## src/rtl/alu_stream_if.sv

```systemverilog
// Request/response handshake bundle for alu_stream.
// The master drives requests and out_ready; the slave (the ALU) drives results.
interface alu_stream_if #(
   parameter int unsigned XLEN  = 32,
   parameter int unsigned TAG_W = 4
);
   logic             in_valid;
   logic             in_ready;
   logic [5:0]       in_op;
   logic [XLEN-1:0]  in_dat1;
   logic [XLEN-1:0]  in_dat2;
   logic [TAG_W-1:0] in_tag;
   logic             out_valid;
   logic             out_ready;
   logic [XLEN-1:0]  out_result;
   logic             out_overflow;
   logic             out_con_met;
   logic             out_zero;
   logic             out_err;
   logic [TAG_W-1:0] out_tag;

   modport master (
      output in_valid, in_op, in_dat1, in_dat2, in_tag, out_ready,
      input  in_ready, out_valid, out_result, out_overflow, out_con_met, out_zero, out_err,
             out_tag
   );

   modport slave (
      input  in_valid, in_op, in_dat1, in_dat2, in_tag, out_ready,
      output in_ready, out_valid, out_result, out_overflow, out_con_met, out_zero, out_err,
             out_tag
   );
endinterface

```

## src/rtl/alu_stream.sv

```systemverilog
// XLEN-wide streaming ALU with tag pass-through, configurable latency and a result-hold stage.
// Optional iterative multiplier (op 37) is built only when ALU_STREAM_MUL_EN is defined.
module alu_stream #(
   parameter int unsigned XLEN     = 32,
   parameter int unsigned EXEC_LAT = 2,
   parameter int unsigned TAG_W    = 4
) (
   input  logic        soc_clk,
   input  logic        reset,
   alu_stream_if.slave bus,
   output logic        busy
);
   localparam int unsigned ShW = $clog2(XLEN);
   localparam int unsigned Msb = XLEN - 1;

`ifdef ALU_STREAM_MUL_EN
   typedef enum logic [1:0] {StIdle, StExec, StHold, StMul} state_e;
   localparam logic [ShW:0] MulSteps = (ShW + 1)'(XLEN);
   logic [2*XLEN-1:0] acc_q, acc_d, mcand_q, mcand_d;
   logic [ShW:0]      mcnt_q, mcnt_d;
`else
   typedef enum logic [1:0] {StIdle, StExec, StHold} state_e;
`endif

   state_e           state_q, state_d, run_state;
   logic [1:0]       cnt_q, cnt_d;
   logic [5:0]       op_q, op_d;
   logic [XLEN-1:0]  a_q, a_d, b_q, b_d;
   logic [TAG_W-1:0] tag_q, tag_d, otag_q, otag_d;
   logic [XLEN-1:0]  res_q, res_d, res_c, sum, diff;
   logic             ovf_q, ovf_d, ovf_c, con_q, con_d, con_c;
   logic             zero_q, zero_d, zero_c, err_q, err_d, err_c;
   logic             in_ready_c, accept, load_res;
   logic [ShW-1:0]   shamt;

`ifdef ALU_STREAM_MUL_EN
   assign run_state = (bus.in_op == 6'd37) ? StMul : StExec;
`else
   assign run_state = StExec;
`endif

   // State register
   always_ff @(posedge soc_clk) begin
      if (reset) state_q <= StIdle;
      else       state_q <= state_d;
   end

   // Next-state logic
   always_comb begin
      state_d = state_q;
      unique case (state_q)
         StIdle: if (bus.in_valid) state_d = run_state;
         StExec: if (cnt_q == 2'd0) state_d = StHold;
         StHold: if (bus.out_ready) state_d = bus.in_valid ? run_state : StIdle;
`ifdef ALU_STREAM_MUL_EN
         StMul:  if (mcnt_q == MulSteps) state_d = StHold;
`endif
         default: state_d = StIdle;
      endcase
   end

   // FSM outputs
   always_comb begin
      in_ready_c = (state_q == StIdle) || ((state_q == StHold) && bus.out_ready);
      accept     = in_ready_c && bus.in_valid;
      load_res   = (state_q == StExec) && (cnt_q == 2'd0);
`ifdef ALU_STREAM_MUL_EN
      load_res   = load_res || ((state_q == StMul) && (mcnt_q == MulSteps));
`endif
      busy       = (state_q != StIdle);
   end

   // Result computation from the latched request
   always_comb begin
      res_c = '0;
      ovf_c = 1'b0;
      con_c = 1'b0;
      err_c = 1'b0;
      sum   = a_q + b_q;
      diff  = a_q - b_q;
      shamt = b_q[ShW-1:0];
      case (op_q)
         6'd4:         con_c = (a_q == b_q);
         6'd5:         con_c = (a_q != b_q);
         6'd6:         con_c = ($signed(a_q) < $signed(b_q));
         6'd7:         con_c = ($signed(a_q) >= $signed(b_q));
         6'd8:         con_c = (a_q < b_q);
         6'd9:         con_c = (a_q >= b_q);
         6'd27, 6'd18: begin
            res_c = sum;
            ovf_c = (a_q[Msb] == b_q[Msb]) && (sum[Msb] != a_q[Msb]);
         end
         6'd28: begin
            res_c = diff;
            ovf_c = (a_q[Msb] != b_q[Msb]) && (diff[Msb] != a_q[Msb]);
         end
         6'd29, 6'd24: res_c = a_q << shamt;
         6'd30, 6'd19: con_c = ($signed(a_q) < $signed(b_q));
         6'd31:        con_c = (a_q < b_q);
         6'd32, 6'd21: res_c = a_q ^ b_q;
         6'd33, 6'd25: res_c = a_q >> shamt;
         6'd34, 6'd26: res_c = $unsigned($signed(a_q) >>> shamt);
         6'd35, 6'd22: res_c = a_q | b_q;
         6'd36, 6'd23: res_c = a_q & b_q;
`ifdef ALU_STREAM_MUL_EN
         6'd37: begin
            res_c = acc_q[XLEN-1:0];
            ovf_c = |acc_q[2*XLEN-1:XLEN];
         end
`endif
         default:      err_c = 1'b1;
      endcase
      // Only branch/SLT ops ever set con_c, and their result is the condition itself
      if (con_c) res_c = XLEN'(1'b1);
      zero_c = (res_c == '0);
   end

   // Operand, counter and result-hold next state
   always_comb begin
      op_d   = op_q;
      a_d    = a_q;
      b_d    = b_q;
      tag_d  = tag_q;
      cnt_d  = cnt_q;
      res_d  = res_q;
      ovf_d  = ovf_q;
      con_d  = con_q;
      zero_d = zero_q;
      err_d  = err_q;
      otag_d = otag_q;
`ifdef ALU_STREAM_MUL_EN
      acc_d   = acc_q;
      mcand_d = mcand_q;
      mcnt_d  = mcnt_q;
`endif
      if (accept) begin
         op_d  = bus.in_op;
         a_d   = bus.in_dat1;
         b_d   = bus.in_dat2;
         tag_d = bus.in_tag;
         cnt_d = 2'(EXEC_LAT - 1);
`ifdef ALU_STREAM_MUL_EN
         acc_d   = '0;
         mcand_d = {{XLEN{1'b0}}, bus.in_dat1};
         mcnt_d  = '0;
`endif
      end else if ((state_q == StExec) && (cnt_q != 2'd0)) begin
         cnt_d = cnt_q - 2'd1;
`ifdef ALU_STREAM_MUL_EN
      end else if ((state_q == StMul) && (mcnt_q != MulSteps)) begin
         // Shift-add: multiplier consumed LSB-first out of b_q
         if (b_q[0]) acc_d = acc_q + mcand_q;
         mcand_d = mcand_q << 1;
         b_d     = b_q >> 1;
         mcnt_d  = mcnt_q + 1'b1;
`endif
      end
      if (load_res) begin
         res_d  = res_c;
         ovf_d  = ovf_c;
         con_d  = con_c;
         zero_d = zero_c;
         err_d  = err_c;
         otag_d = tag_q;
      end
   end

   always_ff @(posedge soc_clk) begin
      if (reset) begin
         cnt_q  <= '0;
         op_q   <= '0;
         a_q    <= '0;
         b_q    <= '0;
         tag_q  <= '0;
         res_q  <= '0;
         ovf_q  <= 1'b0;
         con_q  <= 1'b0;
         zero_q <= 1'b0;
         err_q  <= 1'b0;
         otag_q <= '0;
      end else begin
         cnt_q  <= cnt_d;
         op_q   <= op_d;
         a_q    <= a_d;
         b_q    <= b_d;
         tag_q  <= tag_d;
         res_q  <= res_d;
         ovf_q  <= ovf_d;
         con_q  <= con_d;
         zero_q <= zero_d;
         err_q  <= err_d;
         otag_q <= otag_d;
      end
   end

`ifdef ALU_STREAM_MUL_EN
   always_ff @(posedge soc_clk) begin
      if (reset) begin
         acc_q   <= '0;
         mcand_q <= '0;
         mcnt_q  <= '0;
      end else begin
         acc_q   <= acc_d;
         mcand_q <= mcand_d;
         mcnt_q  <= mcnt_d;
      end
   end
`endif

   assign bus.in_ready     = in_ready_c;
   assign bus.out_valid    = (state_q == StHold);
   assign bus.out_result   = res_q;
   assign bus.out_overflow = ovf_q;
   assign bus.out_con_met  = con_q;
   assign bus.out_zero     = zero_q;
   assign bus.out_err      = err_q;
   assign bus.out_tag      = otag_q;
endmodule

```

## src/flat_wrapper.sv

```systemverilog
// flat-port wrapper written by rule: the top's interface ports become plain ports
module alu_stream_flat 
#(
   parameter int unsigned XLEN     = 32,
   parameter int unsigned EXEC_LAT = 2,
   parameter int unsigned TAG_W    = 4
)
  (soc_clk, reset, busy, bus_in_valid, bus_in_op, bus_in_dat1, bus_in_dat2, bus_in_tag, bus_out_ready, bus_in_ready, bus_out_valid, bus_out_result, bus_out_overflow, bus_out_con_met, bus_out_zero, bus_out_err, bus_out_tag);
  alu_stream_if #(.XLEN(XLEN), .TAG_W(TAG_W)) bus_i ();
  input  logic soc_clk;
  input  logic reset;
  output logic busy;
  input wire logic [$bits(bus_i.in_valid)-1:0] bus_in_valid;
  input wire logic [$bits(bus_i.in_op)-1:0] bus_in_op;
  input wire logic [$bits(bus_i.in_dat1)-1:0] bus_in_dat1;
  input wire logic [$bits(bus_i.in_dat2)-1:0] bus_in_dat2;
  input wire logic [$bits(bus_i.in_tag)-1:0] bus_in_tag;
  input wire logic [$bits(bus_i.out_ready)-1:0] bus_out_ready;
  output wire logic [$bits(bus_i.in_ready)-1:0] bus_in_ready;
  output wire logic [$bits(bus_i.out_valid)-1:0] bus_out_valid;
  output wire logic [$bits(bus_i.out_result)-1:0] bus_out_result;
  output wire logic [$bits(bus_i.out_overflow)-1:0] bus_out_overflow;
  output wire logic [$bits(bus_i.out_con_met)-1:0] bus_out_con_met;
  output wire logic [$bits(bus_i.out_zero)-1:0] bus_out_zero;
  output wire logic [$bits(bus_i.out_err)-1:0] bus_out_err;
  output wire logic [$bits(bus_i.out_tag)-1:0] bus_out_tag;
  assign bus_i.in_valid = bus_in_valid;
  assign bus_i.in_op = bus_in_op;
  assign bus_i.in_dat1 = bus_in_dat1;
  assign bus_i.in_dat2 = bus_in_dat2;
  assign bus_i.in_tag = bus_in_tag;
  assign bus_i.out_ready = bus_out_ready;
  assign bus_in_ready = bus_i.in_ready;
  assign bus_out_valid = bus_i.out_valid;
  assign bus_out_result = bus_i.out_result;
  assign bus_out_overflow = bus_i.out_overflow;
  assign bus_out_con_met = bus_i.out_con_met;
  assign bus_out_zero = bus_i.out_zero;
  assign bus_out_err = bus_i.out_err;
  assign bus_out_tag = bus_i.out_tag;
  alu_stream #(.XLEN(XLEN), .EXEC_LAT(EXEC_LAT), .TAG_W(TAG_W)) u_core (.soc_clk(soc_clk), .reset(reset), .bus(bus_i), .busy(busy));
endmodule
```

## config.mk

```make
export PLATFORM = ihp-sg13g2
export DESIGN_NAME = alu_stream_flat
export DESIGN_NICKNAME = d
export VERILOG_FILES = /design/src/rtl/alu_stream_if.sv /design/src/rtl/alu_stream.sv /design/src/flat_wrapper.sv
export SDC_FILE = /design/constraint.sdc
export NUM_CORES = 1
export LEC_CHECK = 0
export BUFFER_PORTS_ARGS = -buffer_cell sg13g2_buf_2
export CORE_MARGIN = 20
export CORE_UTILIZATION = 69
export DETAILED_ROUTE_END_ITERATION = 10
export PLACE_DENSITY_LB_ADDON = 0.2
export SYNTH_ARGS = -nofsm -noshare
export SYNTH_HDL_FRONTEND = slang
export SYNTH_SLANG_ARGS = --single-unit
```

## constraint.sdc

```tcl
create_clock -name soc_clk -period 5.9 [get_ports soc_clk]
set_input_delay 0.59 -clock soc_clk [delete_from_list [all_inputs] [get_ports soc_clk]]
set_output_delay 0.59 -clock soc_clk [all_outputs]
set_load 0.05 [all_outputs]
```

==> flow_summary.json, run 1 <==
{
  "initial_utilization": 0.710,
  "core-area_um2": 39500,
  "syn-instance-count": 2328,
  "timing_worst_setup_path_type": "reg2reg",
  "setup-tns-final_ns": 0,
  "critPathRequiredTime_ns": 6.16,
  "wl_per_cell_um": 33.3,
  "fillerInstances": 1790,
  "holdCritPathClass": "reg2reg",
  "layout.nets": 2621,
  "h_tree_depth": 5,
  "cts.root.buffer_cell": "buf_8",
  "antenna_found_initial": 0,
  "static-leakage-power_nw": 742,
  "die_x_um": 242,
  "num_antenna_cells": 0,
  "tap_cells": 0,
  "predominant_post_synthesis_flop_cell": "dfrbpq_1",
  "cp-end-kind": "register",
  "yosys-top-cells-count": "nand2_1 (333), a21oi_1 (245), o21ai_1 (205)",
  "floorplan.io_pins": 121,
  "power.density_nw_per_um2": 108,
  "port-buffer-count": 120,
  "arrival_ns": 3.97,
  "overall_die_area_um2": 58400,
  "drt.antenna.violating_nets": 0,
  "setup_viol_count_final": 0,
  "detailroute.via_count": 19335,
  "pins_over_their_fanout_limit": 1,
  "overflow": 0,
  "first_global_vias": 17811,
  "cts_made_buffers": 49,
  "wl_mm": 85.0,
  "synthDominantCellAreaShare": 0.206,
  "cap_violations": 0,
  "detailedRoute.firstPassIterationCount": 5,
  "post_synth_main_area_contributors": "dfrbpq_1 (21%), nand2_1 (8.6%), a21oi_1 (7.9%)",
  "syn-cell-area_um2": 28100,
  "cts-root-to-sink-buffers": 3,
  "cts_resized": 0,
  "postLayoutCoreUtil": 0.771,
  "grt_first_pass_wirelength_mm": 128,
  "yosysTopAreaCell": "dfrbpq_1",
  "synthMostInstantiatedCell": "nand2_1",
  "ctsHoldBuffers": 0,
  "ir_worst_vdd_mv": 3.38,
  "timing.final.hold_violations": 0,
  "clock_skew_ns": 0.0234,
  "register_area_um2": 5780,
  "detail_route.vias_per_cell": 7.58,
  "globalplace.congestion": 0.691,
  "setup_repair_after_global_routing_missed_its_margin": "false",
  "grtUsageTotal": 0.189,
  "multiInputGateArea_um2": 19100,
  "layout-drive-gt1-share": 0.0713,
  "clock_latency_ns": 0.39,
  "dpl_hpwl_mm": 66.9,
  "area_delta_synth_final_pct": 8.53,
  "timing.final.crit_period_ns": 3.71,
  "synth-seq-cells": 118,
  "die_h_um": 242,
  "largest_net_degree_at_the_start_of_global_routing": 17,
  "postCtsSetupRepairBufs": 0,
  "least_margin_pin_slew_ns": 0.684,
  "worst_setup_hold_path_clk_slew_ns": 0.03,
  "ys_warn_count": 1,
  "failed_checks": "fanout limit",
  "run_status": "finished with violations",
  "yosysUniqueCellTypes": 39,
  "relSlewSlack": 0.727,
  "clock.fmax_mhz": 270,
  "critical_path.startpoint_type": "register",
  "post-route-period-util": 0.629,
  "synth-seq-area-share": 0.206,
  "initialDrtViolationCount": 2558,
  "std_cell_rows": 52,
  "avgSynthCellArea_um2": 12.1,
  "cts.sinks": 118,
  "slew_violations": 0,
  "drc": 0,
  "critical_path.max_fanout": 8,
  "cts_tree": "done"
}
[worst max-delay path, cell delays in order, from the launching register on]
cell and delay, ns:
dfrbpq_1 0.24, buf_1 0.18, buf_1 0.22, buf_1 0.24, buf_1 0.25, buf_1 0.23
mux2_1 0.25, mux4_1 0.25, a221oi_1 0.18, a22oi_1 0.14, nor2_1 0.09, o21ai_1 0.06
nor4_1 0.22, and4_1 0.21, nand4_1 0.16, nor4_1 0.19, nand4_1 0.21, nor4_2 0.13
a21o_1 0.13
[kinds of logic (layout without fill, tap and decap cells)]
family / count (synthesis) / after routing / share of synthesized area
compound gates: 622 / 622 / 0.222
xor+xnor: 49 / 49 / 0.0253
other cells: 1 / 118 / 0.000259
mux: 140 / 140 / 0.121
flops: 118 / 118 / 0.206
simple gates: 1024 / 1024 / 0.311
buf+inv: 374 / 480 / 0.114
[sequential cells by signal, summed over array words and instances (netlist names)]
signal	cells
u_core.a_q	32
u_core.b_q	32
u_core.bus.out_result	32
u_core.op_q	6
u_core.bus.out_tag	4
u_core.tag_q	4
u_core.cnt_q	2
u_core.state_q	2
u_core.bus.out_con_met	1
u_core.bus.out_err	1
u_core.bus.out_overflow	1
u_core.bus.out_zero	1
[layout make-up]
class	count	area share
clock buffer	49	0.0494
clock inverter	10	0.00179
inverter	52	0.00929
multi-input combinational	1835	0.627
sequential	118	0.190
tie	118	0.0281
timing repair buffer	369	0.0951
[where the power goes]
| group | switching (W) | internal [W] |
|---|---|---|
| sequential | 0.0000383 | 0.00115 |
| clock | 0.000372 | 0.000809 |
| combinational | 0.000579 | 0.000330 |
| total | 0.000990 | 0.00229 |
[cells in the final DEF (no fill, tap or decap), types with 7 or more instances in the layout]
master	n
mux4_1	43
and3_1	21
o21ai_1	205
a221oi_1	51
nand3b_1	7
nor2b_1	50
xnor2_1	32
nor4_1	34
buf_8	33
nor2_1	202
a22oi_1	69
nand2_1	333
nand3_1	76
nand2b_1	65
dfrbpq_1	118
nor3_1	76
and2_1	56
xor2_1	17
a21oi_1	245
buf_16	16
buf_1	249
a21o_1	48
or3_1	12
tiehi	118
or2_1	34
inv_1	62
mux2_1	97
nand4_1	31
buf_2	120
and4_1	12
[metrics by stage]
| stage | area [um^2] | hold WS (ns) | total power, W | setup WS (ns) | std cells |
|---|---|---|---|---|---|
| global placement | 28900 | 0.284 | 0.00203 | 2.51 | 2492 |
| CTS | 30500 | 0.300 | 0.00324 | 2.30 | 2551 |
| finish | 30500 | 0.296 | 0.00328 | 2.19 | 2551 |
| global route | 30500 | 0.316 | 0.00338 | 2.05 | 2551 |
| floorplan | 28900 | 0.273 | 0.00186 | 3.43 | 2445 |
| detailed placement | 28900 | 0.290 | 0.00206 | 2.33 | 2492 |
[path summary, 6_finish.rpt]
check                  startpoint                     to  slack, ns  cells after the start
hold reg to reg   u_core.tag_q[0]  u_core.bus.out_tag[0]       0.30                      2
setup / recovery    u_core.b_q[1]    u_core.bus.out_zero       2.19                     18
setup reg to reg    u_core.b_q[1]    u_core.bus.out_zero       2.19                     18
hold / removal    u_core.tag_q[0]  u_core.bus.out_tag[0]       0.30                      2
[per-layer routing]
layer / up-vias / routed length [um] / track usage
Metal5: - / 1950 / 0.00663
Metal4: 207 / 13900 / 0.0421
Metal3: 2014 / 36600 / 0.295
Metal2: 8593 / 32600 / 0.431
Metal1: 8521 / - / -
(Power assumes the default switching activity.)
==> run 2: changes to the inputs <==
Settings changed: ABC_AREA set to 1, CORE_UTILIZATION 69 to 63.
Clock period 5.9 ns to 3.7 ns, I/O delays scaled along.
==> flow_summary.json, run 2 <==
{
  "run_status": "finished with violations",
  "failed_checks": "fanout limit",
  "critical_path.startpoint_type": "register",
  "overflow": 0,
  "ys_warn_count": 1,
  "grt_busiest_layer": "Metal2",
  "cts_made_buffers": 49,
  "setup_viol_count_final": 0,
  "clock.fmax_mhz": 285,
  "drc": 0,
  "postCtsSetupRepairBufs": 0,
  "synthDominantCellAreaShare": 0.253,
  "avgSynthCellArea_um2": 10.8,
  "relSlewSlack": 0.814,
  "global_route.usage.metal3": 0.246,
  "port-buffer-count": 120,
  "slew_violations": 0,
  "dpl_hpwl_mm": 52.7,
  "holdWs_ns": 0.189,
  "area_delta_synth_final_pct": 12.6,
  "floorplan.io_pins": 121,
  "power.combinational.fraction": 0.242,
  "arrival_ns": 3.76,
  "holdCritPathClass": "in2reg",
  "internal-power_w": 0.00350,
  "syn-cell-area_um2": 22900,
  "worst_setup_hold_path_clk_slew_ns": 0.02,
  "initialDrtViolationCount": 1554,
  "sequentialPowerShare": 0.386,
  "wl_per_cell_um": 27.0,
  "largest_net_degree_at_the_start_of_global_routing": 17,
  "dp_slack_ns": 0.413,
  "cts-root-to-sink-buffers": 3,
  "critPathRequiredTime_ns": 3.95,
  "timing.final.crit_period_ns": 3.51,
  "setup_slack_ns": 0.186,
  "ir_worst_vdd_mv": 7.70,
  "synth-seq-area-share": 0.253,
  "initial_utilization": 0.650,
  "synthMostInstantiatedCell": "nand2_1",
  "std_cell_rows": 49,
  "critical_path.most_common_cell": "nand2_2",
  "timing.final.hold_violations": 0,
  "clock_power_share": 0.372,
  "cts_resized": 0,
  "critPathSlowestCell": "dfrbpq_1",
  "finalPower_w": 0.00499,
  "critical_path.max_fanout": 8,
  "grt_first_pass_wirelength_mm": 98.4,
  "detailroute.via_count": 15640,
  "pins_over_their_fanout_limit": 1,
  "setup_repair_after_global_routing_missed_its_margin": "false",
  "clock_skew_ns": 0.0124,
  "use_metal4": 0.0281,
  "cts_tree": "done",
  "net-switching-power_w": 0.00149,
  "clock_latency_ns": 0.38,
  "detail_route.vias_per_cell": 6.51,
  "most-common-layout-cells": "nand2_1 (374), a21oi_1 (283), inv_1 (257)",
  "wl_mm": 64.8,
  "power.density_nw_per_um2": 194,
  "antenna_found_initial": 0,
  "post_synth_main_area_contributors": "dfrbpq_1 (25%), nand2_1 (12%), a21oi_1 (11%)",
  "core-area_um2": 35200,
  "h_tree_depth": 5,
  "detailedRoute.firstPassIterationCount": 5,
  "cts.root.buffer_cell": "buf_8",
  "cap_violations": 0,
  "mostFrequentLayoutCell": "nand2_1",
  "stdcell_count": 2403,
  "yosysUniqueCellTypes": 35,
  "die_x_um": 231,
  "cp-end-kind": "register",
  "layout-drive-gt1-share": 0.121,
  "yosysTopAreaCell": "dfrbpq_1",
  "tap_cells": 0,
  "drt.antenna.violating_nets": 0,
  "predominant_post_synthesis_flop_cell": "dfrbpq_1",
  "grtUsageTotal": 0.157,
  "yosys-top-cells-count": "nand2_1 (374), a21oi_1 (283), o21ai_1 (248)",
  "least_margin_pin_slew_ns": 0.467,
  "num_antenna_cells": 0,
  "place.detailed.instances": 2344,
  "swShare": 0.298,
  "reg2reg_slack_ns": 0.19,
  "static-leakage-power_nw": 724,
  "routing_usage_on_metal2": 0.364,
  "die_h_um": 231,
  "timing_worst_setup_path_type": "reg2reg",
  "synth-seq-cells": 118,
  "ctsHoldBuffers": 0,
  "setup-tns-final_ns": 0,
  "syn-instance-count": 2114,
  "layout.nets": 2473,
  "globalplace.congestion": 0.691,
  "critical_path.max_stage_delay_ns": 0.24,
  "overall_die_area_um2": 53200,
  "post-route-period-util": 0.950,
  "fillerInstances": 1834,
  "register_area_um2": 5780,
  "multiInputGateArea_um2": 13900,
  "cts.sinks": 118,
  "first_global_vias": 14592
}
[run 2: cell types whose count changed in the layout (fill, tap and decap cells not counted), moves of 38 or more]
cell	change
a21oi_1	+38
nand2_1	+41
o21ai_1	+43
mux2_1	-78
buf_1	-97
mux4_1	-43
inv_1	+195
nand2_2	+80
nor3_1	-47
[run 2: worst paths after layout]
check                  startpoint                     to  cells after the start
hold / removal              reset    u_core.bus.out_zero                      2
setup / recovery    u_core.b_q[0]    u_core.bus.out_zero                     31
hold reg to reg   u_core.tag_q[0]  u_core.bus.out_tag[0]                      2
setup reg to reg    u_core.b_q[0]    u_core.bus.out_zero                     31
[run 2: layout make-up]
type,count,share of cell area
Timing Repair Buffer,276,0.0864
Tie cell,118,0.0332
Inverter,264,0.0577
Sequential cell,118,0.224
Clock inverter,10,0.00211
Clock buffer,49,0.0584
Multi-Input combinational cell,1568,0.538
[run 2: cells by family after synthesis]
family	count (synthesis)	synth area share
and+or+nand+nor	927	0.330
buffers and inverters	427	0.141
muxes	19	0.0151
xor gates and xnor gates	10	0.00634
AOI/OAI and AO/OA	612	0.255
DFF	118	0.253
other	1	0.000317
[run 2: per-layer routing]
| layer | vias to the layer above | wire (um) |
|---|---|---|
| Metal3 | 1165 | 27900 |
| Metal4 | 95 | 8050 |
| Metal1 | 7440 | - |
| Metal2 | 6940 | 27800 |
| Metal5 | - | 1070 |
[run 2: worst max-delay path: cells and delay by family, from the launching register on]
| kind | cells | cell delay [ns] |
|---|---|---|
| buffers and inverters | 3 | 0.48 |
| AO/OA/AOI/OAI | 4 | 0.56 |
| AND/OR/NAND/NOR | 24 | 2.10 |
| flip-flops | 1 | 0.24 |
[run 2: power by group through the flow]
stage	registers, W	logic, W	clock network (W)
after floorplan	0.00195	0.000848	0
after global placement	0.00194	0.00112	0
after detailed placement	0.00194	0.00115	0
after CTS	0.00193	0.00116	0.00186
after global routing	0.00194	0.00130	0.00193
final	0.00193	0.00121	0.00186
[run 2: metrics by stage]
stage / cell area, um^2 / util
finish: 25800 / 0.732
global route: 25800 / 0.732
CTS: 25800 / 0.732
detailed placement: 24200 / 0.688
global placement: 24200 / 0.688
floorplan: 23700 / -
==> run 3: changes to the inputs <==
Settings changed: CORE_MARGIN 20 to 24.
==> flow_summary.json, run 3 (synthesis gave the netlist of run 2 again) <==
{
  "cts_made_buffers": 49,
  "pins_over_their_fanout_limit": 1,
  "worst_setup_hold_path_clk_slew_ns": 0.03,
  "post-route-cell-area_um2": 25800,
  "power.density_nw_per_um2": 193,
  "h_tree_depth": 5,
  "timing.final.hold_violations": 0,
  "detailroute.via_count": 15568,
  "area_delta_synth_final_pct": 12.7,
  "cts_tree": "done",
  "wl_per_cell_um": 26.7,
  "layout-drive-gt1-share": 0.121,
  "least_margin_pin_slew_ns": 0.495,
  "cts.sinks": 118,
  "dpl_hpwl_mm": 52.6,
  "initial_utilization": 0.648,
  "postCtsSetupRepairBufs": 0,
  "mostFrequentLayoutCell": "nand2_1",
  "drc": 0,
  "metal4_routed_length_mm": 8.83,
  "post_dp_area_um2": 24200,
  "relSlewSlack": 0.802,
  "holdCritPathClass": "in2reg",
  "setup_slack_ns": 0.279,
  "fillerInstances": 1820,
  "post-route-period-util": 0.925,
  "ir_worst_vdd_mv": 5.57,
  "overflow": 0,
  "clock_skew_ns": 0.00920,
  "layout.nets": 2474,
  "cp-end-kind": "register",
  "port-buffer-count": 120,
  "arrival_ns": 3.67,
  "critical_path.startpoint_type": "register",
  "critPathSlowestCell": "nor2_1",
  "critical_path.max_stage_delay_ns": 0.41,
  "clock.fmax_mhz": 292,
  "cap_violations": 0,
  "tap_cells": 0,
  "slew_violations": 0,
  "wl_mm": 64.3,
  "static-leakage-power_nw": 730,
  "timing.final.crit_period_ns": 3.42,
  "setup_repair_after_global_routing_missed_its_margin": "false",
  "detailedRoute.firstPassIterationCount": 5,
  "run_status": "finished with violations",
  "cts-root-to-sink-buffers": 3,
  "core-area_um2": 35300,
  "floorplan.io_pins": 121,
  "ctsHoldBuffers": 0,
  "detailed_routed_wire_length_on_metal3_mm": 27.4,
  "grtUsageTotal": 0.146,
  "most-common-layout-cells": "nand2_1 (374), a21oi_1 (283), inv_1 (257)",
  "std_cell_rows": 49,
  "critical_path.cell_chain": "buf_1 -> buf_1 -> buf_1 -> nor2_1 -> inv_1 -> nand2_1 -> nand3_1 -> nand2_1 -> o21ai_1 -> nor4_1 -> nand2_1 -> nor3_1 -> nand3_1 -> nor2_1 -> nand3_1 -> nor2b_1 -> nor2b_1 -> nand4_1 -> nor2_2 -> nand3_1 -> a21oi_2",
  "critical_path.most_common_cell": "nand3_1",
  "first_global_vias": 14746,
  "failed_checks": "fanout limit",
  "grt_first_pass_wirelength_mm": 98.9,
  "overall_die_area_um2": 56900,
  "dp_slack_ns": 0.444,
  "die_h_um": 239,
  "initialDrtViolationCount": 1740,
  "critPathRequiredTime_ns": 3.95,
  "route.layer.metal2.wl_mm": 27.1,
  "setup-tns-final_ns": 0,
  "drt.antenna.violating_nets": 0,
  "critical_path.max_fanout": 8,
  "globalplace.congestion": 0.669,
  "clock_latency_ns": 0.38,
  "antenna_found_initial": 0,
  "num_antenna_cells": 0,
  "cts.root.buffer_cell": "buf_8",
  "timing_worst_setup_path_type": "reg2reg",
  "largest_net_degree_at_the_start_of_global_routing": 17,
  "detail_route.vias_per_cell": 6.48,
  "die_x_um": 239,
  "setup_viol_count_final": 0,
  "cts_resized": 0
}
==> run 3: layer usage <==
layer   vias up  track usage  share of wire
Metal3     1154        0.227           0.43
Metal1     7429            -              -
Metal4      102       0.0330           0.14
Metal2     6883        0.337           0.42
Metal5        -      0.00325          0.015
==> run 3: final timing paths <==
kind | start | endpoint | slack [ns] | depth (start not counted)
max | u_core.b_q[2] | u_core.bus.out_zero | 0.28 | 21
min | reset | u_core.bus.out_zero | 0.19 | 2
max reg2reg | u_core.b_q[2] | u_core.bus.out_zero | 0.28 | 21
min reg2reg | u_core.tag_q[3] | u_core.tag_q[3] | 0.29 | 2
==> run 3: area by class of cell <==
class                           count  area [um^2]  area share
Multi-Input combinational cell   1568        13900       0.538
Sequential cell                   118         5780       0.224
Timing Repair Buffer              277         2240      0.0868
Clock buffer                       49         1500      0.0583
Inverter                          264         1490      0.0576
Tie cell                          118          856      0.0332
Clock inverter                     10         54.4     0.00211
==> run 3: critical path, delay by kind of cell, from the launching register on <==
| family | cells | cell delay [ns] |
|---|---|---|
| flip-flops | 1 | 0.23 |
| AND/OR/NAND/NOR | 15 | 2.16 |
| AO/OA/AOI/OAI | 2 | 0.17 |
| buffers and inverters | 4 | 0.73 |
==> run 3: where the power goes <==
group	switching [W]	internal, W
Clock	0.000564	0.00129
Combinational	0.000840	0.000359
Sequential	0.0000701	0.00186
Total	0.00147	0.00350
==> run 3: stage by stage <==
step	cells	power, W	hold WS (ns)	utilization
after floorplan	2231	0.00280	0.269	-
after global placement	2345	0.00306	0.273	0.686
after detailed placement	2345	0.00309	0.282	0.686
after CTS	2404	0.00494	0.170	0.731
after global routing	2404	0.00517	0.170	0.731
final	2404	0.00498	0.190	0.731
